[config.mk]
export PLATFORM = asap7
export DESIGN_NAME = apb_slave_regs
export DESIGN_NICKNAME = d
export VERILOG_FILES = /design/src/rtl/apb_slave_pkg.sv /design/src/rtl/apb_sat_counter.sv /design/src/rtl/apb_slave_regs.sv
export SDC_FILE = /design/constraint.sdc
export NUM_CORES = 1
export LEC_CHECK = 0
export BUFFER_PORTS_ARGS = -buffer_cell BUFx2_ASAP7_75t_R
export CAP_MARGIN = 25
export CORE_ASPECT_RATIO = 0.6
export CORE_UTILIZATION = 30
export CORNER = TC
export DETAILED_ROUTE_END_ITERATION = 7
export HOLD_SLACK_MARGIN = 5.0
export SLEW_MARGIN = 20
export SYNTH_ARGS = -nofsm -noshare
export SYNTH_HDL_FRONTEND = slang
export SYNTH_HIERARCHICAL = 1
export SYNTH_MINIMUM_KEEP_SIZE = 0
export SYNTH_SLANG_ARGS = --single-unit
[constraint.sdc]
# times in ps, capacitances in fF
create_clock -name apb_clk -period 480 [get_ports apb_clk]
set_input_delay 72 -clock apb_clk [delete_from_list [all_inputs] [get_ports apb_clk]]
set_output_delay 72 -clock apb_clk [all_outputs]
set_load 2 [all_outputs]
[src/rtl/apb_slave_pkg.sv]
// Shared constants and types for the APB register-bank completer.
// Register map, bus phases and CTRL field layout.
package apb_slave_pkg;

  localparam int A_CTRL    = 0;
  localparam int A_SCRATCH = 1;
  localparam int A_ID      = 2;
  localparam int A_ERRCNT  = 3;
  localparam int A_GEN0    = 4;

  localparam int CTRL_W_LSB  = 0;
  localparam int CTRL_W_BITS = 4;

  typedef enum logic [1:0] {
    IDLE,
    SETUP,
    ACCESS
  } state_e;

  // The ERR_CNT clear strobe lives in the CTRL MSB.
  function automatic int ctrl_clr_bit(input int dbits);
    return dbits - 1;
  endfunction

endpackage

[src/rtl/apb_sat_counter.sv]
// Saturating up-counter with synchronous clear.
// Clear wins over increment.
module apb_sat_counter #(
  parameter int W = 16
) (
  input  logic         i_clk,
  input  logic         i_rst_n,
  input  logic         i_inc,
  input  logic         i_clr,
  output logic [W-1:0] o_q
);

  logic [W-1:0] r_q;

  // Count up, hold at all-ones.
  always_ff @(posedge i_clk or negedge i_rst_n) begin
    if (!i_rst_n) begin
      r_q <= '0;
    end else if (i_clr) begin
      r_q <= '0;
    end else if (i_inc && (r_q != '1)) begin
      r_q <= r_q + 1'b1;
    end
  end

  assign o_q = r_q;

endmodule

[src/rtl/apb_slave_regs.sv]
// APB3 completer with a control/status register bank.
// Programmable wait states, error response and error counter.
module apb_slave_regs
  import apb_slave_pkg::*;
#(
  parameter int               DBITS  = 16,
  parameter int               ABITS  = 10,
  parameter int               NREG   = 8,
  parameter logic [DBITS-1:0] ID_VAL = DBITS'(16'hA5B0)
) (
  input  logic             apb_clk,
  input  logic             apb_rst_n,
  input  logic             apb_sel,
  input  logic             apb_enable,
  input  logic             apb_write,
  input  logic [ABITS-1:0] apb_addr,
  input  logic [DBITS-1:0] apb_wdata,
  output logic [DBITS-1:0] apb_rdata,
  output logic             apb_ready,
  output logic             apb_slverr,
  output logic [DBITS-1:0] reg_ctrl,
  output logic             err_pulse
);

  localparam int CLR = ctrl_clr_bit(DBITS);
  localparam logic [DBITS-1:0] CLR_MASK = ~(DBITS'(1) << CLR);
  localparam logic [ABITS:0] LIMIT = (ABITS+1)'(A_GEN0 + NREG);

  state_e r_state, w_phase, w_next;

  logic                   r_ready, r_slverr, r_err_pulse;
  logic [DBITS-1:0]       r_rdata, r_ctrl, r_scratch, r_wdata;
  logic [DBITS-1:0]       r_gen [NREG];
  logic [ABITS-1:0]       r_addr;
  logic                   r_write;
  logic [CTRL_W_BITS-1:0] r_cnt;

  logic [DBITS-1:0]       w_errcnt, w_rd;
  logic [ABITS-1:0]       w_a;
  logic                   w_wr, w_err, w_fire;
  logic                   w_done, w_commit, w_inc, w_clr;
  logic [CTRL_W_BITS-1:0] w_wait;

  // Bus phase seen this cycle; r_state only ever holds IDLE or ACCESS.
  always_comb begin
    w_phase = IDLE;
    if (apb_sel) begin
      if (r_state == ACCESS)
        w_phase = ACCESS;
      else if (!apb_enable)
        w_phase = SETUP;
    end
  end

  // Next state from the current phase.
  always_comb begin
    w_next = IDLE;
    unique case (w_phase)
      SETUP:   w_next = ACCESS;
      ACCESS:  w_next = r_ready ? IDLE : ACCESS;
      default: w_next = IDLE;
    endcase
  end

  assign w_wait = r_ctrl[CTRL_W_LSB +: CTRL_W_BITS];
  assign w_a    = (w_phase == SETUP) ? apb_addr  : r_addr;
  assign w_wr   = (w_phase == SETUP) ? apb_write : r_write;

  assign w_err = ({1'b0, w_a} >= LIMIT) ||
                 (w_wr && ((w_a == ABITS'(A_ID)) ||
                           (w_a == ABITS'(A_ERRCNT))));

  assign w_fire = ((w_phase == SETUP) && (w_wait == '0)) ||
                  ((w_phase == ACCESS) && !r_ready &&
                   (r_cnt == CTRL_W_BITS'(1)));

  assign w_done   = (w_phase == ACCESS) && r_ready;
  assign w_commit = w_done && r_write && !r_slverr;
  assign w_inc    = w_done && r_slverr;
  assign w_clr    = w_commit && (r_addr == ABITS'(A_CTRL)) &&
                    r_wdata[CLR];

  // Read mux; errored accesses and writes return zero.
  always_comb begin
    w_rd = '0;
    if (!w_err && !w_wr) begin
      unique case (1'b1)
        (w_a == ABITS'(A_CTRL)):    w_rd = r_ctrl;
        (w_a == ABITS'(A_SCRATCH)): w_rd = r_scratch;
        (w_a == ABITS'(A_ID)):      w_rd = ID_VAL;
        (w_a == ABITS'(A_ERRCNT)):  w_rd = w_errcnt;
        default: begin
          for (int i = 0; i < NREG; i++)
            if (w_a == ABITS'(A_GEN0 + i))
              w_rd = r_gen[i];
        end
      endcase
    end
  end

  // Handshake: phase state, wait counter and registered response.
  always_ff @(posedge apb_clk or negedge apb_rst_n) begin
    if (!apb_rst_n) begin
      r_state     <= IDLE;
      r_ready     <= 1'b0;
      r_slverr    <= 1'b0;
      r_rdata     <= '0;
      r_err_pulse <= 1'b0;
      r_addr      <= '0;
      r_write     <= 1'b0;
      r_wdata     <= '0;
      r_cnt       <= '0;
    end else begin
      r_state     <= w_next;
      r_ready     <= w_fire;
      r_slverr    <= w_fire && w_err;
      r_rdata     <= w_fire ? w_rd : '0;
      r_err_pulse <= w_inc;
      if (w_phase == SETUP) begin
        r_addr  <= apb_addr;
        r_write <= apb_write;
        r_wdata <= apb_wdata;
        r_cnt   <= w_wait;
      end else if ((w_phase == ACCESS) && !r_ready) begin
        r_cnt <= r_cnt - 1'b1;
      end
    end
  end

  // Register bank, written only on a clean completing edge.
  always_ff @(posedge apb_clk or negedge apb_rst_n) begin
    if (!apb_rst_n) begin
      r_ctrl    <= '0;
      r_scratch <= '0;
      for (int i = 0; i < NREG; i++)
        r_gen[i] <= '0;
    end else if (w_commit) begin
      if (r_addr == ABITS'(A_CTRL))
        r_ctrl <= r_wdata & CLR_MASK;
      if (r_addr == ABITS'(A_SCRATCH))
        r_scratch <= r_wdata;
      for (int i = 0; i < NREG; i++)
        if (r_addr == ABITS'(A_GEN0 + i))
          r_gen[i] <= r_wdata;
    end
  end

  apb_sat_counter #(
    .W(DBITS)
  ) u_errcnt (
    .i_clk   (apb_clk),
    .i_rst_n (apb_rst_n),
    .i_inc   (w_inc),
    .i_clr   (w_clr),
    .o_q     (w_errcnt)
  );

  assign apb_rdata  = r_rdata;
  assign apb_ready  = r_ready;
  assign apb_slverr = r_slverr;
  assign reg_ctrl   = r_ctrl;
  assign err_pulse  = r_err_pulse;

endmodule

[asap7_excerpts/config.mk]
# From asap7/config.mk (excerpt)
# The design's config.mk overrides what is set with ?=.
export DONT_USE_CELLS          = *x1p*_ASAP7* *xp*_ASAP7*
export DONT_USE_CELLS          += SDF* ICG*
export PLACE_DENSITY ?= 0.60
export MIN_ROUTING_LAYER       ?= M2
export MIN_CLK_ROUTING_LAYER   ?= M4
export MAX_ROUTING_LAYER       ?= M7
[asap7_excerpts/tech.lef]
# From asap7/lef/asap7_tech_1x_201209.lef (excerpt)
LAYER M2
  TYPE ROUTING ;
  DIRECTION HORIZONTAL ;
  WIDTH 0.018 ;
  PITCH 0.045 0.036 ;
END M2
LAYER M3
  TYPE ROUTING ;
  DIRECTION VERTICAL ;
  PITCH 0.036 ;
  WIDTH 0.018 ;
END M3
LAYER M4
  TYPE ROUTING ;
  DIRECTION HORIZONTAL ;
  PITCH 0.048 ;
  WIDTH 0.024 ;
END M4
LAYER M5
  TYPE ROUTING ;
  DIRECTION VERTICAL ;
  PITCH 0.048 ;
  WIDTH 0.024 ;
END M5
LAYER M6
  TYPE ROUTING ;
  DIRECTION HORIZONTAL ;
  PITCH 0.064 ;
  WIDTH 0.032 ;
END M6
LAYER M7
  TYPE ROUTING ;
  DIRECTION VERTICAL ;
  PITCH 0.064 ;
  WIDTH 0.032 ;
  TYPE ROUTING ;
  DIRECTION VERTICAL ;
END M7
# From asap7/lef/asap7sc7p5t_28_R_1x_220121a.lef (excerpt)
SITE asap7sc7p5t
  CLASS CORE ;
  SIZE 0.054 BY 0.270 ;
END asap7sc7p5t
[asap7_excerpts/setRC.tcl]
# From asap7/setRC.tcl (excerpt)
# Resistance in kohm and capacitance in fF, per um of wire. Final timing uses extracted values instead.
set_layer_rc -layer M2 -resistance 4.62311E-02 -capacitance 1.84542E-01
set_layer_rc -layer M3 -resistance 3.63251E-02 -capacitance 1.53955E-01
set_layer_rc -layer M4 -resistance 2.03083E-02 -capacitance 1.89434E-01
set_layer_rc -layer M5 -resistance 1.93005E-02 -capacitance 1.71593E-01
set_layer_rc -layer M6 -resistance 1.18619E-02 -capacitance 1.76146E-01
set_layer_rc -layer M7 -resistance 1.25311E-02 -capacitance 1.47030E-01
set_wire_rc -signal -resistance 3.23151E-02 -capacitance 1.73323E-01
set_wire_rc -clock -resistance 5.13971E-02 -capacitance 1.44549E-01
[asap7_excerpts/cells.lib]
/* An excerpt, not the whole library; the values are those that the flow read. Cells: for some kinds
   of gate, the type with the most total area after synthesis (run 1). Some cells of the worst setup
   path after synthesis (run 1) are included. Delay tables are given for some arcs of that path, cut
   to the rows and columns near its slews and loads. Further tables are examples, with their first
   few index points only. Units and nominal conditions, the same in each file, are given once. Other
   cells, attributes and tables are omitted. */
/* asap7/lib/NLDM/asap7sc7p5t_AO_RVT_TT_nldm_211120.lib.gz */
library (asap7sc7p5t_AO_RVT_TT_nldm_211120) {
  delay_model : table_lookup;
  capacitive_load_unit (1,ff);
  leakage_power_unit : "1pW";
  time_unit : "1ps";
  voltage_unit : "1V";
  nom_temperature : 25;
  nom_voltage : 0.7;
  operating_conditions (PVT_0P7V_25C) {
    process : 1;
    temperature : 25;
    voltage : 0.7;
  }
  lu_table_template (delay_template_7x7_x1) {
    variable_1 : input_net_transition;
    variable_2 : total_output_net_capacitance;
  }
  cell (AOI211x1_ASAP7_75t_R) {
    area : 0.17496;
    pin (Y) {
      direction : output;
      function : "(!A1 * !B * !C) + (!A2 * !B * !C)";
      timing () {
        related_pin : "A1";
        timing_sense : negative_unate;
        timing_type : combinational;
        cell_rise (delay_template_7x7_x1) {
          index_1 ("5, 10, 20");
          index_2 ("0.72, 1.44");
          values ( \
            "13.2851, 17.4814", \
            "14.5881, 18.7957", \
            "16.7554, 21.014" \
          );
        }
      }
    }
    pin (A1) {
      direction : input;
      capacitance : 0.821352;
    }
    pin (A2) {
      direction : input;
      capacitance : 0.905058;
    }
    pin (B) {
      direction : input;
      capacitance : 0.880672;
    }
    pin (C) {
      direction : input;
      capacitance : 0.96419;
    }
  }
  cell (AOI21x1_ASAP7_75t_R) {
    area : 0.11664;
    leakage_power () {
      value : 126.959;
    }
    pin (Y) {
      direction : output;
      function : "(!A1 * !B) + (!A2 * !B)";
    }
    pin (A1) {
      direction : input;
      capacitance : 1.11252;
    }
    pin (A2) {
      direction : input;
      capacitance : 0.963289;
    }
    pin (B) {
      direction : input;
      capacitance : 1.13437;
    }
  }
}
/* asap7/lib/NLDM/asap7sc7p5t_INVBUF_RVT_TT_nldm_220122.lib.gz */
library (asap7sc7p5t_INVBUF_RVT_TT_nldm_211120) {
  lu_table_template (delay_template_7x7_x1) {
    variable_1 : input_net_transition;
    variable_2 : total_output_net_capacitance;
  }
  cell (BUFx3_ASAP7_75t_R) {
    area : 0.08748;
    pin (Y) {
      direction : output;
      function : "A";
      timing () {
        related_pin : "A";
        timing_sense : positive_unate;
        timing_type : combinational;
        cell_rise (delay_template_7x7_x1) {
          index_1 ("10, 20, 40, 80");
          index_2 ("2.88, 5.76, 11.52, 23.04");
          values ( \
            "19.5031, 23.7218, 31.6066, 46.9681", \
            "22.7706, 26.961, 34.7612, 50.1283", \
            "28.069, 32.3295, 40.228, 55.5787", \
            "35.2581, 39.5581, 47.4627, 62.842" \
          );
        }
      }
    }
    pin (A) {
      direction : input;
      capacitance : 0.62959;
    }
  }
}
/* asap7/lib/NLDM/asap7sc7p5t_OA_RVT_TT_nldm_211120.lib.gz */
library (asap7sc7p5t_OA_RVT_TT_nldm_211120) {
  lu_table_template (delay_template_7x7_x1) {
    variable_1 : input_net_transition;
    variable_2 : total_output_net_capacitance;
  }
  cell (OAI21x1_ASAP7_75t_R) {
    area : 0.11664;
    pin (Y) {
      direction : output;
      function : "(!A1 * !A2) + (!B)";
      timing () {
        related_pin : "A2";
        timing_sense : negative_unate;
        timing_type : combinational;
        cell_fall (delay_template_7x7_x1) {
          index_1 ("20, 40, 80");
          index_2 ("0.72, 1.44");
          values ( \
            "11.1191, 13.4981", \
            "14.0621, 16.9359", \
            "17.9028, 21.7487" \
          );
        }
      }
    }
    pin (A1) {
      direction : input;
      capacitance : 1.1124;
    }
    pin (A2) {
      direction : input;
      capacitance : 0.952497;
    }
    pin (B) {
      direction : input;
      capacitance : 1.25069;
    }
  }
}
/* asap7/lib/NLDM/asap7sc7p5t_SEQ_RVT_TT_nldm_220123.lib */
library (asap7sc7p5t_SEQ_RVT_TT_nldm_220123) {
  lu_table_template (delay_template_7x7) {
    variable_1 : input_net_transition;
    variable_2 : total_output_net_capacitance;
  }
  power_lut_template (passive_power_template_7x1) {
    variable_1 : input_transition_time;
  }
  cell (DFFASRHQNx1_ASAP7_75t_R) {
    area : 0.37908;
    leakage_power () {
      value : 288.555;
    }
    pin (QN) {
      direction : output;
      function : "IQN";
      timing () {
        related_pin : "CLK";
        timing_sense : non_unate;
        timing_type : rising_edge;
        cell_fall (delay_template_7x7) {
          index_1 ("5, 10");
          index_2 ("1.44, 2.88, 5.76");
          values ( \
            "58.133, 67.2161, 80.6453", \
            "59.8579, 68.9454, 82.3745" \
          );
        }
      }
    }
    pin (CLK) {
      direction : input;
      capacitance : 0.462899;
      internal_power () {
        when : "(!D * !RESETN * !SETN * !QN)";
        rise_power (passive_power_template_7x1) {
          index_1 ("5, 10");
          values ( \
            "0.267014, 0.264108" \
          );
        }
      }
    }
    pin (D) {
      direction : input;
      capacitance : 0.561679;
    }
    pin (RESETN) {
      direction : input;
      capacitance : 0.73979;
    }
    pin (SETN) {
      direction : input;
      capacitance : 1.07945;
    }
    ff (IQN,IQNN) {
      clear : "!SETN";
      clocked_on : "CLK";
      next_state : "!D";
      preset : "!RESETN";
    }
  }
}
/* asap7/lib/NLDM/asap7sc7p5t_SIMPLE_RVT_TT_nldm_211120.lib.gz */
library (asap7sc7p5t_SIMPLE_RVT_TT_nldm_211120) {
  lu_table_template (delay_template_7x7_x1) {
    variable_1 : input_net_transition;
    variable_2 : total_output_net_capacitance;
  }
  cell (AND2x2_ASAP7_75t_R) {
    area : 0.08748;
    leakage_power () {
      value : 149.786;
    }
    pin (Y) {
      direction : output;
      function : "(A * B)";
    }
    pin (A) {
      direction : input;
      capacitance : 0.483326;
    }
    pin (B) {
      direction : input;
      capacitance : 0.526322;
    }
  }
  cell (NAND2x2_ASAP7_75t_R) {
    area : 0.1458;
    pin (Y) {
      direction : output;
      function : "(!A) + (!B)";
      timing () {
        related_pin : "B";
        timing_sense : negative_unate;
        timing_type : combinational;
        cell_rise (delay_template_7x7_x1) {
          index_1 ("40, 80");
          index_2 ("1.44, 2.88, 5.76");
          values ( \
            "17.9853, 22.6464, 30.0821", \
            "24.4276, 30.8978, 40.9095" \
          );
        }
      }
    }
    pin (A) {
      direction : input;
      capacitance : 1.92205;
    }
    pin (B) {
      direction : input;
      capacitance : 2.03952;
    }
  }
}
======== The excerpt's cells in the synthesized netlist (run 1) ========
instances and area
  library cell      count  area of all instances (sq um)
  DFFASRHQNx1       226    85.672
  AOI21x1           156    18.196
  AND2x2            123    10.760
  AOI211x1          13     2.274
  OAI21x1           9      1.050
  BUFx3             7      0.612
  NAND2x2           2      0.292
  other types (37)  570    52.240
  total             1106   171.096

======== Cell delays on the worst setup path before layout (run 1) ========
OpenSTA, ideal clock, no wires.
start of the path
  path type ............................... reg-to-reg
  launch clock arrival .................... 0.0 ps
arcs
  library cell  arc      edges       slew at the input (ps)  fanout  load capacitance (fF)  arc delay (ps)  arrival at the output (ps)
  DFFASRHQNx1   CLK->QN  rise->fall  0.0                     4       4.19                   71.6            71.6
  NAND2x2       B->Y     fall->rise  46.5                    3       1.69                   19.9            91.5
  BUFx3         A->Y     rise->rise  21.2                    10      6.53                   28.3            119.8
  OAI21x1       A2->Y    rise->fall  23.3                    2       0.92                   12.3            132.1
  OA211x2       C->Y     fall->fall  16.2                    1       1.20                   40.1            172.2
  BUFx6f        A->Y     fall->fall  14.8                    10      8.87                   23.7            195.9
  AO221x2       C->Y     fall->fall  14.8                    7       4.18                   45.5            241.4
  BUFx6f        A->Y     fall->fall  24.0                    10      5.29                   24.3            265.7
  AO221x1       C->Y     fall->fall  11.0                    1       0.50                   29.7            295.4
  AO222x2       B2->Y    fall->fall  10.7                    1       0.82                   41.9            337.4
  AOI211x1      A1->Y    fall->rise  13.5                    1       0.56                   14.4            351.8
at the end point
  data arrival time ....................... 351.8 ps
  required time ........................... 451.8 ps
  path slack .............................. 100.0 ps

==> results of run 1 <==
critical path, stage by stage (launching register included):
cell and delay (ps):
DFFASRHQNx1 76, NAND2x2 31, OR5x1 57, AND2x2 51, OR3x1 66, OA211x2 50, OA21x2 20, OR3x1 32
AOI21x1 14
power groups by stage:
stage	combinational [uW]	sequential (uW)	clock, uW
3_3_place_gp	119	552	0
2_1_floorplan	128	505	0
4_1_cts	120	540	394
6_report	124	540	392
5_1_grt	130	541	411
3_5_place_dp	119	552	0
placed cells by master (no fill, tap or decap), drive strengths merged, types with 2 or more instances in the layout:
| cell type | n |
|---|---|
| DFFASRHQN | 226 |
| TIEHI | 226 |
| AOI21 | 156 |
| AND2 | 124 |
| BUF | 118 |
| OA21 | 96 |
| AND3 | 74 |
| INV | 74 |
| NAND2 | 51 |
| AO21 | 38 |
| OR3 | 29 |
| NOR2 | 25 |
| AO222 | 17 |
| OR2 | 16 |
| AO221 | 15 |
| AO32 | 13 |
| OA211 | 13 |
| AOI211 | 13 |
| OR4 | 13 |
| OAI21 | 9 |
| AND4 | 5 |
| OR5 | 2 |
| AOI22 | 2 |
| AO211 | 2 |
| OA22 | 2 |
| OA221 | 2 |
| AND5 | 2 |
| XNOR2 | 2 |
registers in the layout (all words and copies together) (netlist names):
signal,flops
apb_rdata,16
apb_ready,1
apb_slverr,1
err_pulse,1
r_addr,10
r_cnt,4
r_gen,128
r_scratch,16
r_state,1
r_wdata,16
r_write,1
reg_ctrl,15
u_errcnt/o_q,16
cell type report:
type	instances	area share (%)
Tap cell	171	2.59
Multi-Input combinational cell	725	39.4
Tie cell	227	5.16
Sequential cell	226	44.5
Clock buffer	18	2.32
Clock inverter	3	0.129
Timing Repair Buffer	100	4.28
Inverter	71	1.65
worst paths after layout:
path / from / end / slack (ps) / cells past startpoint
setup / recovery: r_state[1]$_DFF_PN0_ / apb_rdata[11]$_DFF_PN0_ / 56 / 8
min in group apb_clk: apb_wdata[12] / r_wdata[12]$_DFFE_PN0P_ / 9 / 2
hold reg to reg: r_gen[113]$_DFFE_PN0P_ / r_gen[113]$_DFFE_PN0P_ / 57 / 1
hold / removal: apb_rst_n / u_errcnt/o_q[8]$_DFFE_PN0P_ / 8 / 2
max in group asynchronous: apb_rst_n / r_gen[125]$_DFFE_PN0P_ / 277 / 4
setup reg to reg: r_state[1]$_DFF_PN0_ / apb_rdata[11]$_DFF_PN0_ / 56 / 8
per-layer routing:
metal	wire, um	up-vias
M7	0	-
M1	-	4133
M2	1990	7071
M6	0	0
M3	1790	853
M4	587	65
M5	55	0
cell families (layout without fill, tap and decap cells):
family | after synthesis | in the layout | share of synthesized area [%]
AO/OA/AOI/OAI | 380 | 380 | 26.1
buffers and inverters | 152 | 192 | 5.58
other | 3 | 227 | 0.0767
XOR/XNOR | 2 | 2 | 0.196
flip-flops | 226 | 226 | 50.1
AND/OR/NAND/NOR | 343 | 343 | 18.0
stage by stage:
step / cell area (sq um) / utilization (%)
final: 192 / 34.1
after global routing: 192 / 34.1
after CTS: 191 / 33.8
after detailed placement: 186 / 33.0
after global placement: 186 / 33.0
after floorplan: 181 / -
what timing repair did:
item | CTS | global route
setup endpoints to repair | 0 | 0
hold buffers | 0 | 12
hold endpoints to repair | 0 | 57
setup buffers | 0 | 0
==> impl_results.rst, run 1 <==
.. list-table::
   :header-rows: 1

   * - Metric
     - Value
   * - Status
     - finished, final reports clean
   * - Global-route wire length before repair
     - 6460 um
   * - Core ar.
     - 565 sq um
   * - NetSw
     - 333 uW
   * - Overall die height
     - around 20 um
   * - WL/cell
     - 2.87 um
   * - Register area share after synthesis
     - approximately 50%
   * - Count of max-cap constraint violations
     - 0
   * - First-pass iteration count of the detailed router
     - 4
   * - Number of clock buffers inserted by TritonCTS
     - 13
   * - Post-route antenna net violation count
     - 0
   * - Startpoint types
     - flip-flop
   * - Highest Clock Rate
     - between 2 and 2.5 GHz
   * - M2 capacity usage during global routing
     - between 20% and 30%
   * - Fraction of power consumed by sequential logic
     - roughly 51%
   * - Maximum fanout along the worst path
     - 18
   * - Worst-case setup slack after placement
     - about 34 ps
   * - Sinks on Clock Net
     - 226
   * - Tot GR Track Use
     - approximately 7.8%
   * - CP Class
     - flip-flop to flip-flop
   * - Crit share post-route
     - between 80% and 90%
   * - Chip Width
     - approximately 33 um
   * - Final number of setup-violating endpoints
     - 0
   * - Fillers
     - 2,582
   * - Total instance count after detailed placement
     - 1,507
   * - Relative area change from synthesis to final layout
     - 12.5%
   * - RSZ-0062 raised after global routing
     - false
   * - Sequential cell area in the final layout
     - roughly 86 sq um
   * - CTS tree
     - done
   * - Clock-pin slew of the registers on the worst-case setup and hold paths
     - 18 ps
   * - Total number of H-tree levels
     - 1
   * - PnR Total Power
     - 1060 uW
   * - Dpl hpwl
     - between 3000 and 4000 um
   * - Final period demand of the worst path
     - between 400 and 500 ps
   * - Tightest hold margin
     - between 7 and 8 ps
   * - Min-delay worst type
     - input pin to asynchronous set/reset pin
   * - Post-layout instance count excluding filler cells
     - roughly 1,500
   * - Number of design-rule violations left by the first detailed-router iteration
     - ~340
   * - M4 Resource Use GR
     - under 10%
   * - Initial core utilization
     - ~30%
   * - Skew-Pair Late Insertion Delay
     - approximately 84 ps
   * - Footprint of the multi-input gates
     - roughly 76 sq um
   * - Clk network pwr share
     - around 37%
   * - Longest Clk Path Bufs
     - 3
   * - Final wirelength
     - between 4000 and 5000 um
   * - Yosys warning total
     - 33
   * - Worst-Margin Slew
     - about 210 ps
   * - Post_cts resized
     - 0
   * - Data required time of the critical path
     - ~540 ps
   * - Number of inserted diodes
     - 0
   * - Leakage component of the power
     - 0.163 uW
   * - Fraction of final layout cells sized beyond drive strength 1
     - approximately 29%
   * - Post-synth design cell area
     - between 150 and 200 sq um
   * - Synthesized area per cell
     - 0.155 sq um
   * - Routability cong.
     - between 0.5 and 0.6
   * - Number of buffer cells added on primary ports
     - between 60 and 70
   * - Number of library cell types mapped by synthesis
     - 44
   * - Number of rows in the core area
     - approximately 70
   * - VDD IR max
     - ~2.3 mV
   * - Arrival time at the worst endpoint
     - a little under 500 ps
   * - Fin Clk Skew
     - about 8.5 ps
   * - Clock Root Buffer
     - BUFx8
   * - Die area
     - roughly 670 sq um
   * - Share of total power in combinational logic
     - a little under an eighth
   * - Top cell type's share of synthesized area
     - approximately half
   * - Top cell types by occurrence after synthesis
     - DFFASRHQNx1 (226), AOI21x1 (156), AND2x2 (123), OA21x2 (96), AND3x1 (73)
   * - Synthesis-stage register bit count
     - approximately 230
   * - Power density cells
     - 5490 nW/um^2
   * - Overflow after GRT
     - 0
   * - Setup slack after layout
     - approximately 56 ps
   * - Routed vias
     - between 10,000 and 15,000
   * - Top flip-flop cell by instance count after synthesis
     - DFFASRHQNx1
   * - Net count, final
     - approximately 1,400
   * - GR Layer Usage M3
     - between 10% and 20%
   * - Setup crit end kind
     - flip-flop
   * - Fin Setup TNS
     - 0 ps
   * - Proportion of synthesized flip-flops having asynchronous set or reset
     - 100%
   * - Switching power as a share of total power
     - a little under a third
   * - Power Internal
     - between 700 and 800 uW
   * - Leading post-synthesis cells by cell area
     - DFFASRHQNx1 (50%), AOI21x1 (11%), AND2x2 (6.3%)
   * - Most frequently used cell type in the post-synthesis netlist
     - DFFASRHQNx1
   * - Boundary pin count
     - between 60 and 70
   * - Via count normalized by instance count
     - 7.87
   * - Peak-usage layer in the global routing report
     - M2
   * - Largest net degree at the start of global routing
     - between 100 and 150
   * - Cell count after synthesis
     - around 1,100
   * - Post-synthesis cell type with the largest combined area
     - DFFASRHQNx1
   * - Number of global-route vias before repair
     - 10,201
   * - Number of pins with negative max-slew slack in the final report
     - 0
   * - Count of endpoints failing hold in the final timing report
     - 0
   * - Remaining routing DRC violations
     - 0
   * - Worst max-slew margin expressed relative to the limit
     - a little over a third
No activity file was read; power rests on OpenSTA's default activity.
==> inputs of run 2 (changes only) <==
--- a/config.mk
+++ b/config.mk
@@ -5,11 +5,13 @@
 export SDC_FILE = /design/constraint.sdc
 export NUM_CORES = 1
 export LEC_CHECK = 0
+export ABC_AREA = 1
 export BUFFER_PORTS_ARGS = -buffer_cell BUFx2_ASAP7_75t_R
 export CAP_MARGIN = 25
 export CORE_ASPECT_RATIO = 0.6
 export CORE_UTILIZATION = 30
 export CORNER = TC
+export CTS_CLUSTER_SIZE = 14
 export DETAILED_ROUTE_END_ITERATION = 7
 export HOLD_SLACK_MARGIN = 5.0
 export SLEW_MARGIN = 20
==> run 2 against run 1 <==
Compared with the run above: first-iteration DRC count increased by 11%; sequential share of layout area down 3.9 points; cell count grew 16%; via count increased by 6.0%; utilization rose by 0.85 points; sequential power shrank 8.7%; combinational power grew 72%; total power grew 13%; global-route usage decreased by 0.70 points; count of clock-buffer cells in the layout grew 3; worst setup slack worse by 18 ps; non-clock buffer count rose by 36; critical endpoint unchanged; largest power group unchanged.
==> impl_results.rst, run 2 <==
.. list-table::
   :header-rows: 1

   * - Metric
     - Value
   * - Reg with most FFs
     - r_gen
   * - Number of design-rule violations left by the first detailed-router iteration
     - approximately 370
   * - Total number of H-tree levels
     - 1
   * - Worst-case setup slack after placement
     - between 10 and 15 ps
   * - Yosys warning total
     - 33
   * - Final wirelength
     - between 4000 and 5000 um
   * - Final period demand of the worst path
     - ~440 ps
   * - Boundary pin count
     - 66
   * - CTS tree
     - done
   * - Number of pins with negative max-slew slack in the final report
     - 0
   * - Number of buffer cells added on primary ports
     - between 60 and 70
   * - Routed wl M3
     - approximately 1800 um
   * - Sinks on Clock Net
     - approximately 230
   * - Number of inserted diodes
     - 0
   * - Proportion of synthesized flip-flops having asynchronous set or reset
     - 100%
   * - WL/cell
     - between 2 and 2.5 um
   * - Maximum fanout along the worst path
     - 17
   * - Relative area change from synthesis to final layout
     - 14.4%
   * - Kind of cell with the highest combined delay on the critical path
     - compound AO/OA/AOI/OAI gates
   * - Cell count after synthesis
     - 1,294
   * - Worst-Margin Slew
     - approximately 230 ps
   * - Wire length the detailed router placed on M2
     - roughly 2000 um
   * - Cell chain of the critical path
     - NAND2x2, BUFx6f, OAI21x1, OAI21x1, INVx2, NOR2x2, NAND2x2, NOR2x2, BUFx3, AOI21x1, AOI21x1, OAI21x1, AOI21x1
   * - Startpoint types
     - flip-flop
   * - Routed vias
     - between 10,000 and 15,000
   * - Synthesized area per cell
     - 0.142 sq um
   * - Clock Root Buffer
     - BUFx8
   * - Global-route wire length before repair
     - approximately 6500 um
   * - Register area share after synthesis
     - 46.5%
   * - Net count, final
     - around 1,600
   * - Fraction of final layout cells sized beyond drive strength 1
     - 19.3%
   * - CP Class
     - flip-flop to flip-flop
   * - Initial core utilization
     - a little under a third
   * - Data required time of the critical path
     - between 500 and 600 ps
   * - Overflow after GRT
     - 0
   * - Routability cong.
     - 0.561
   * - Die area
     - 721 sq um
   * - Worst max-slew margin expressed relative to the limit
     - between 20 and 30%
   * - Core ar.
     - roughly 600 sq um
   * - Arrival time at the worst endpoint
     - just over 500 ps
   * - VDD IR max
     - 3.12 mV
   * - Remaining routing DRC violations
     - 0
   * - Leakage component of the power
     - roughly 0.17 uW
   * - Min-delay worst type
     - input pin to flip-flop
   * - Number of library cell types mapped by synthesis
     - between 40 and 50
   * - Post-synthesis cell type with the largest combined area
     - DFFASRHQNx1
   * - Clock-pin slew of the registers on the worst-case setup and hold paths
     - around 13 ps
   * - Number of cells on the worst reg-to-reg path
     - 13
   * - Post_cts resized
     - 0
   * - Bufs and invs on worst path
     - 3
   * - Overall die height
     - around 21 um
   * - RSZ-0062 raised after global routing
     - false
   * - Crit share post-route
     - around 92%
   * - PnR Total Power
     - about 1200 uW
   * - Post-route antenna net violation count
     - 0
   * - Most frequent cells in the layout
     - DFFASRHQNx1 (226), TIEHIx1 (226), INVx1 (164)
   * - Routed length on M4
     - 408 um
   * - Cell area after layout
     - about 210 sq um
   * - Chip Width
     - 34 um
   * - Status
     - finished, final reports clean
   * - Highest Clock Rate
     - between 2 and 2.5 GHz
   * - Power density cells
     - roughly 5700 nW/um^2
   * - Setup slack after layout
     - between 30 and 40 ps
   * - Count of endpoints failing hold in the final timing report
     - 0
   * - Synthesis-stage register bit count
     - roughly 230
   * - Longest Clk Path Bufs
     - 3
   * - Leading post-synthesis cells by cell area
     - DFFASRHQNx1 (46%), OAI21x1 (7.8%), AO21x1 (7.5%)
   * - Number of global-route vias before repair
     - about 11,000
   * - Skew-Pair Late Insertion Delay
     - about 91 ps
   * - Top flip-flop cell by instance count after synthesis
     - DFFASRHQNx1
   * - Cell count of the worst hold path
     - 3
   * - Number of rows in the core area
     - 70
   * - Fin Clk Skew
     - slightly below 10 ps
   * - Dpl hpwl
     - roughly 3100 um
   * - Critical path's slowest cell
     - DFFASRHQNx1
   * - Count of max-cap constraint violations
     - 0
   * - Fillers
     - 2,842
   * - CP Depth
     - 13
   * - Fin Setup TNS
     - 0 ps
   * - Highest cell delay on the worst timing path
     - about 84 ps
   * - Placed inst area
     - 202 sq um
   * - Top cell type's share of synthesized area
     - a little under half
   * - Largest net degree at the start of global routing
     - 70
   * - First-pass iteration count of the detailed router
     - 4
   * - Flip-flop count of the largest register, all copies and words added
     - 128
   * - Tightest hold margin
     - a little under 10 ps
   * - Top cell types by occurrence after synthesis
     - DFFASRHQNx1 (226), INVx1 (164), AO21x1 (158), NOR2x1 (154), OAI21x1 (124)
   * - Final number of setup-violating endpoints
     - 0
   * - Post-synth design cell area
     - 184 sq um
   * - Via count normalized by instance count
     - 7.19
   * - Most frequently used cell type in the post-synthesis netlist
     - DFFASRHQNx1
   * - Number of clock buffers inserted by TritonCTS
     - 20
   * - Setup crit end kind
     - flip-flop
   * - Tot GR Track Use
     - 7.06%
## run 2: changes by cell type in the layout (fill, tap and decap cells not counted), sizes merged, moves of 39 or more
cell,delta
NOR2,+143
AO21,+120
OAI21,+115
INV,+102
NAND2,+45
AND3,-46
AOI21,-61
AND2,-90
BUF,+39
## run 2: per-layer routing
| metal | part of all wire (%) | GRT usage (%) |
|---|---|---|
| M7 | 0 | 0 |
| M6 | 0 | 0 |
| M5 | 1.8 | 0.936 |
| M4 | 9.5 | 1.74 |
| M3 | 41 | 11.6 |
| M2 | 48 | 20.7 |
## run 2: metrics by stage
stage                     utilization, %  cells
after global placement              33.4   1733
after detailed placement            33.4   1733
final                               34.9   1786
after CTS                           34.7   1772
after floorplan                        -   1518
after global routing                34.9   1786
## run 2: cell type report
cell class | count | area [sq um] | area share (%)
flip-flops and latches | 226 | 85.7 | 40.6
inverters | 176 | 8.02 | 3.80
clock inverters | 1 | 0.350 | 0.166
tie cells | 227 | 9.93 | 4.71
multi-input cells | 823 | 83.8 | 39.8
well taps | 176 | 5.13 | 2.43
repair buffers | 136 | 11.6 | 5.52
clock buffers | 21 | 6.30 | 2.99
## run 2: final timing paths
| path | end | from | slack, ps |
|---|---|---|---|
| max in group asynchronous | r_gen[46]$_DFFE_PN0P_ | apb_rst_n | 295 |
| hold / removal | r_addr[4]$_DFF_PN0_ | apb_addr[4] | 10 |
| min in group asynchronous | r_gen[56]$_DFFE_PN0P_ | apb_rst_n | 18 |
| setup reg to reg | apb_rdata[11]$_DFF_PN0_ | r_state[1]$_DFF_PN0_ | 38 |
| setup / recovery | apb_rdata[11]$_DFF_PN0_ | r_state[1]$_DFF_PN0_ | 38 |
| hold reg to reg | err_pulse$_DFF_PN0_ | apb_slverr$_DFF_PN0_ | 60 |
## run 2: report_power, final
| part | switching [uW] | internal [uW] |
|---|---|---|
| sequential | 24.2 | 469 |
| clock | 213 | 279 |
| combinational | 144 | 68.3 |
## run 2: worst reg2reg max path, delay by kind of cell, from the launching register on
kind	cells	stage delay (ps)
DFF	1	84
AOI/OAI and AO/OA	6	124
buffers and inverters	3	102
and+or+nand+nor	4	109
## run 2: cells by family after synthesis
logic type	after synthesis	share of synthesized area [%]
XOR/XNOR	7	0.609
other	3	0.0712
AO/OA/AOI/OAI	453	25.7
buffers and inverters	242	7.96
AND/OR/NAND/NOR	363	19.2
flip-flops	226	46.5
## run 2: repair_timing
| action | CTS | global route |
|---|---|---|
| endpoints found under the setup margin | 0 | 16 |
| hold buffers | 17 | 2 |
| setup buffers | 0 | 12 |
| hold endpoints to repair | 42 | 2 |
==> inputs of run 3 (changes only) <==
--- a/config.mk
+++ b/config.mk
@@ -6,9 +6,8 @@
 export NUM_CORES = 1
 export LEC_CHECK = 0
 export ABC_AREA = 1
-export BUFFER_PORTS_ARGS = -buffer_cell BUFx2_ASAP7_75t_R
+export BUFFER_PORTS_ARGS = -buffer_cell BUFx4_ASAP7_75t_R
 export CAP_MARGIN = 25
-export CORE_ASPECT_RATIO = 0.6
 export CORE_UTILIZATION = 30
 export CORNER = TC
 export CTS_CLUSTER_SIZE = 14
==> run 3 against run 2 <==
Compared with the run above: hold slack improved by 3.2 ps; maximum frequency down 2.4%; utilization is 0.37 points lower; wire length decreased by 3.4%; register-to-register slack got worse by 11 ps; critical path depth did not move; clock power about the same; die area is 0.45% lower; combinational power barely moved; via count down 4.1%; count of clock-buffer cells in the layout unchanged; critical endpoint is now apb_rdata[13]$_DFF_PN0_.
==> impl_results.rst, run 3 (synthesized netlist as in run 2, its figures left out) <==
.. list-table::
   :header-rows: 1

   * - Metric
     - Value
   * - Status
     - finished, final reports clean
   * - Leakage component of the power
     - 0.168 uW
   * - First-pass iteration count of the detailed router
     - 5
   * - Worst Setup SP
     - r_state[1]$_DFF_PN0_
   * - Worst-Margin Slew
     - slightly above 200 ps
   * - Boundary pin count
     - 66
   * - Fin Setup TNS
     - 0 ps
   * - Reg2Reg Launch Point
     - r_state[1]$_DFF_PN0_
   * - Sinks on Clock Net
     - roughly 230
   * - Clock Root Buffer
     - BUFx8
   * - Final period demand of the worst path
     - 453 ps
   * - Placed inst area
     - around 200 sq um
   * - Final wirelength
     - a little over 4000 um
   * - CTS tree
     - done
   * - Startpoint types
     - flip-flop
   * - CP Class
     - flip-flop to flip-flop
   * - Last element of the critical path
     - apb_rdata[13]$_DFF_PN0_
   * - Overall die height
     - 26.8 um
   * - Routability cong.
     - between 0.5 and 0.6
   * - Global-route wire length before repair
     - ~6300 um
   * - Post-route antenna net violation count
     - 0
   * - Data required time of the critical path
     - approximately 560 ps
   * - Crit Reg-Reg Endpoint
     - apb_rdata[13]$_DFF_PN0_
   * - Fillers
     - between 2,000 and 3,000
   * - VDD IR max
     - about 2.3 mV
   * - Dpl hpwl
     - roughly 3000 um
   * - Setup slack on the worst flop-to-flop path
     - approximately 27 ps
   * - Via count normalized by instance count
     - around 7
   * - Die area
     - just over 700 sq um
   * - Relative area change from synthesis to final layout
     - 13.8%
   * - Post_cts resized
     - 0
   * - Crit share post-route
     - 94.4%
   * - Cell count of the worst hold path
     - 2
   * - Fin Clk Skew
     - approximately 10 ps
   * - Count of max-cap constraint violations
     - 0
   * - Final number of setup-violating endpoints
     - 0
   * - Reg with most FFs
     - r_gen
   * - Arrival time at the worst endpoint
     - 528 ps
   * - Remaining routing DRC violations
     - 0
   * - Total instance count after detailed placement
     - roughly 1,700
   * - Min-delay worst type
     - input pin to flip-flop
   * - Number of clock buffers inserted by TritonCTS
     - 20
   * - Skew-Pair Late Insertion Delay
     - 90 ps
   * - Fraction of final layout cells sized beyond drive strength 1
     - between 10% and 20%
   * - Setup crit end kind
     - flip-flop
   * - Routed vias
     - roughly 12,000
   * - Worst max-slew margin expressed relative to the limit
     - between 30% and 40%
   * - Net count, final
     - about 1,600
   * - Longest Clk Path Bufs
     - 3
   * - Maximum fanout along the worst path
     - 18
   * - Cell area after layout
     - 210 sq um
   * - Flip-flop count of the largest register, all copies and words added
     - between 100 and 150
   * - Power density cells
     - 5690 nW/um^2
   * - Number of rows in the core area
     - 91
   * - RSZ-0062 raised after global routing
     - false
   * - Number of inserted diodes
     - 0
   * - Most frequent cells in the layout
     - DFFASRHQNx1 (226), TIEHIx1 (226), INVx1 (164)
   * - Chip Width
     - 26.8 um
   * - Overflow after GRT
     - 0
   * - Total number of H-tree levels
     - 1
   * - Number of buffer cells added on primary ports
     - 64
   * - Largest net degree at the start of global routing
     - 98
   * - Tot GR Track Use
     - under 10%
   * - Count of endpoints failing hold in the final timing report
     - 0
   * - Highest Clock Rate
     - ~2.2 GHz
   * - Core ar.
     - roughly 610 sq um
   * - Number of global-route vias before repair
     - between 10,000 and 15,000
   * - Initial core utilization
     - a little under a third
   * - Post-layout instance count excluding filler cells
     - between 1,500 and 2,000
   * - Number of design-rule violations left by the first detailed-router iteration
     - 270
   * - Clock-pin slew of the registers on the worst-case setup and hold paths
     - between 10 and 15 ps
   * - Number of pins with negative max-slew slack in the final report
     - 0
   * - Number of cells on the worst reg-to-reg path
     - 13
   * - WL/cell
     - 2.36 um
run 3: changes by cell type in the layout (fill, tap and decap cells not counted), sizes merged:
cell,before,now
BUF,157,122
run 3: worst min-delay path by stage:
stage / start / to / slack (ps)
finish: apb_wdata[1] / r_wdata[1]$_DFFE_PN0P_ / 13
global route: apb_wdata[12] / r_wdata[12]$_DFFE_PN0P_ / 7
CTS: apb_wdata[1] / r_wdata[1]$_DFFE_PN0P_ / 7
detailed placement: apb_slverr$_DFF_PN0_ / err_pulse$_DFF_PN0_ / 65
global placement: apb_slverr$_DFF_PN0_ / err_pulse$_DFF_PN0_ / 64
floorplan: apb_rst_n / apb_rdata[0]$_DFF_PN0_ / 51
run 3: power breakdown:
group | internal (uW) | leakage (uW) | switching, uW | total [uW]
clock | 279 | 0.0102 | 210 | 490
sequential | 469 | 0.0419 | 24.8 | 494
combinational | 67.1 | 0.116 | 143 | 210
run 3: per-layer routing:
layer	routed length, um	track usage, %	vias to the layer above
M1	-	-	4504
M4	301	1.05	73
M6	0	0	0
M5	72	0.982	0
M2	1720	17.8	7144
M3	2060	14.0	601
M7	0	0	-
run 3: worst max-delay path: stages, from the launching register on:
cell and delay, ps:
DFFASRHQNx1 84, NAND2x2 52, OAI21x1 27, OAI21x1 16
NAND2x1 33, NOR2x2 29, NAND3x1 28, BUFx3 32
INVx3 10, NAND2x2 29, INVx4 28, AO21x1 34
OAI21x1 16, AOI21x1 10
run 3: repair_timing:
action / 4_1_cts / 5_1_grt
setup buffers: 0 / 0
hold endpoints to repair: 53 / 0
hold buffers: 3 / 0
run 3: stage by stage:
step	power [uW]	setup slack [ps]	hold slack [ps]	util (%)
after floorplan	660	86.5	50.8	-
after global placement	711	27.4	64.4	33.4
after detailed placement	712	24.2	65.0	33.4
after CTS	1200	31.2	7.05	34.5
after global routing	1230	13.0	6.92	34.5
final	1190	26.8	13.0	34.5
run 3: final cells by class:
class / instances / area, sq um / share of cell area [%]
Tap cell: 182 / 5.31 / 2.53
Timing Repair Buffer: 101 / 10.4 / 4.96
Sequential cell: 226 / 85.7 / 40.8
Inverter: 176 / 8.02 / 3.82
Clock buffer: 21 / 6.30 / 3.00
Tie cell: 227 / 9.93 / 4.73
Multi-Input combinational cell: 823 / 83.8 / 40.0
Clock inverter: 1 / 0.350 / 0.167
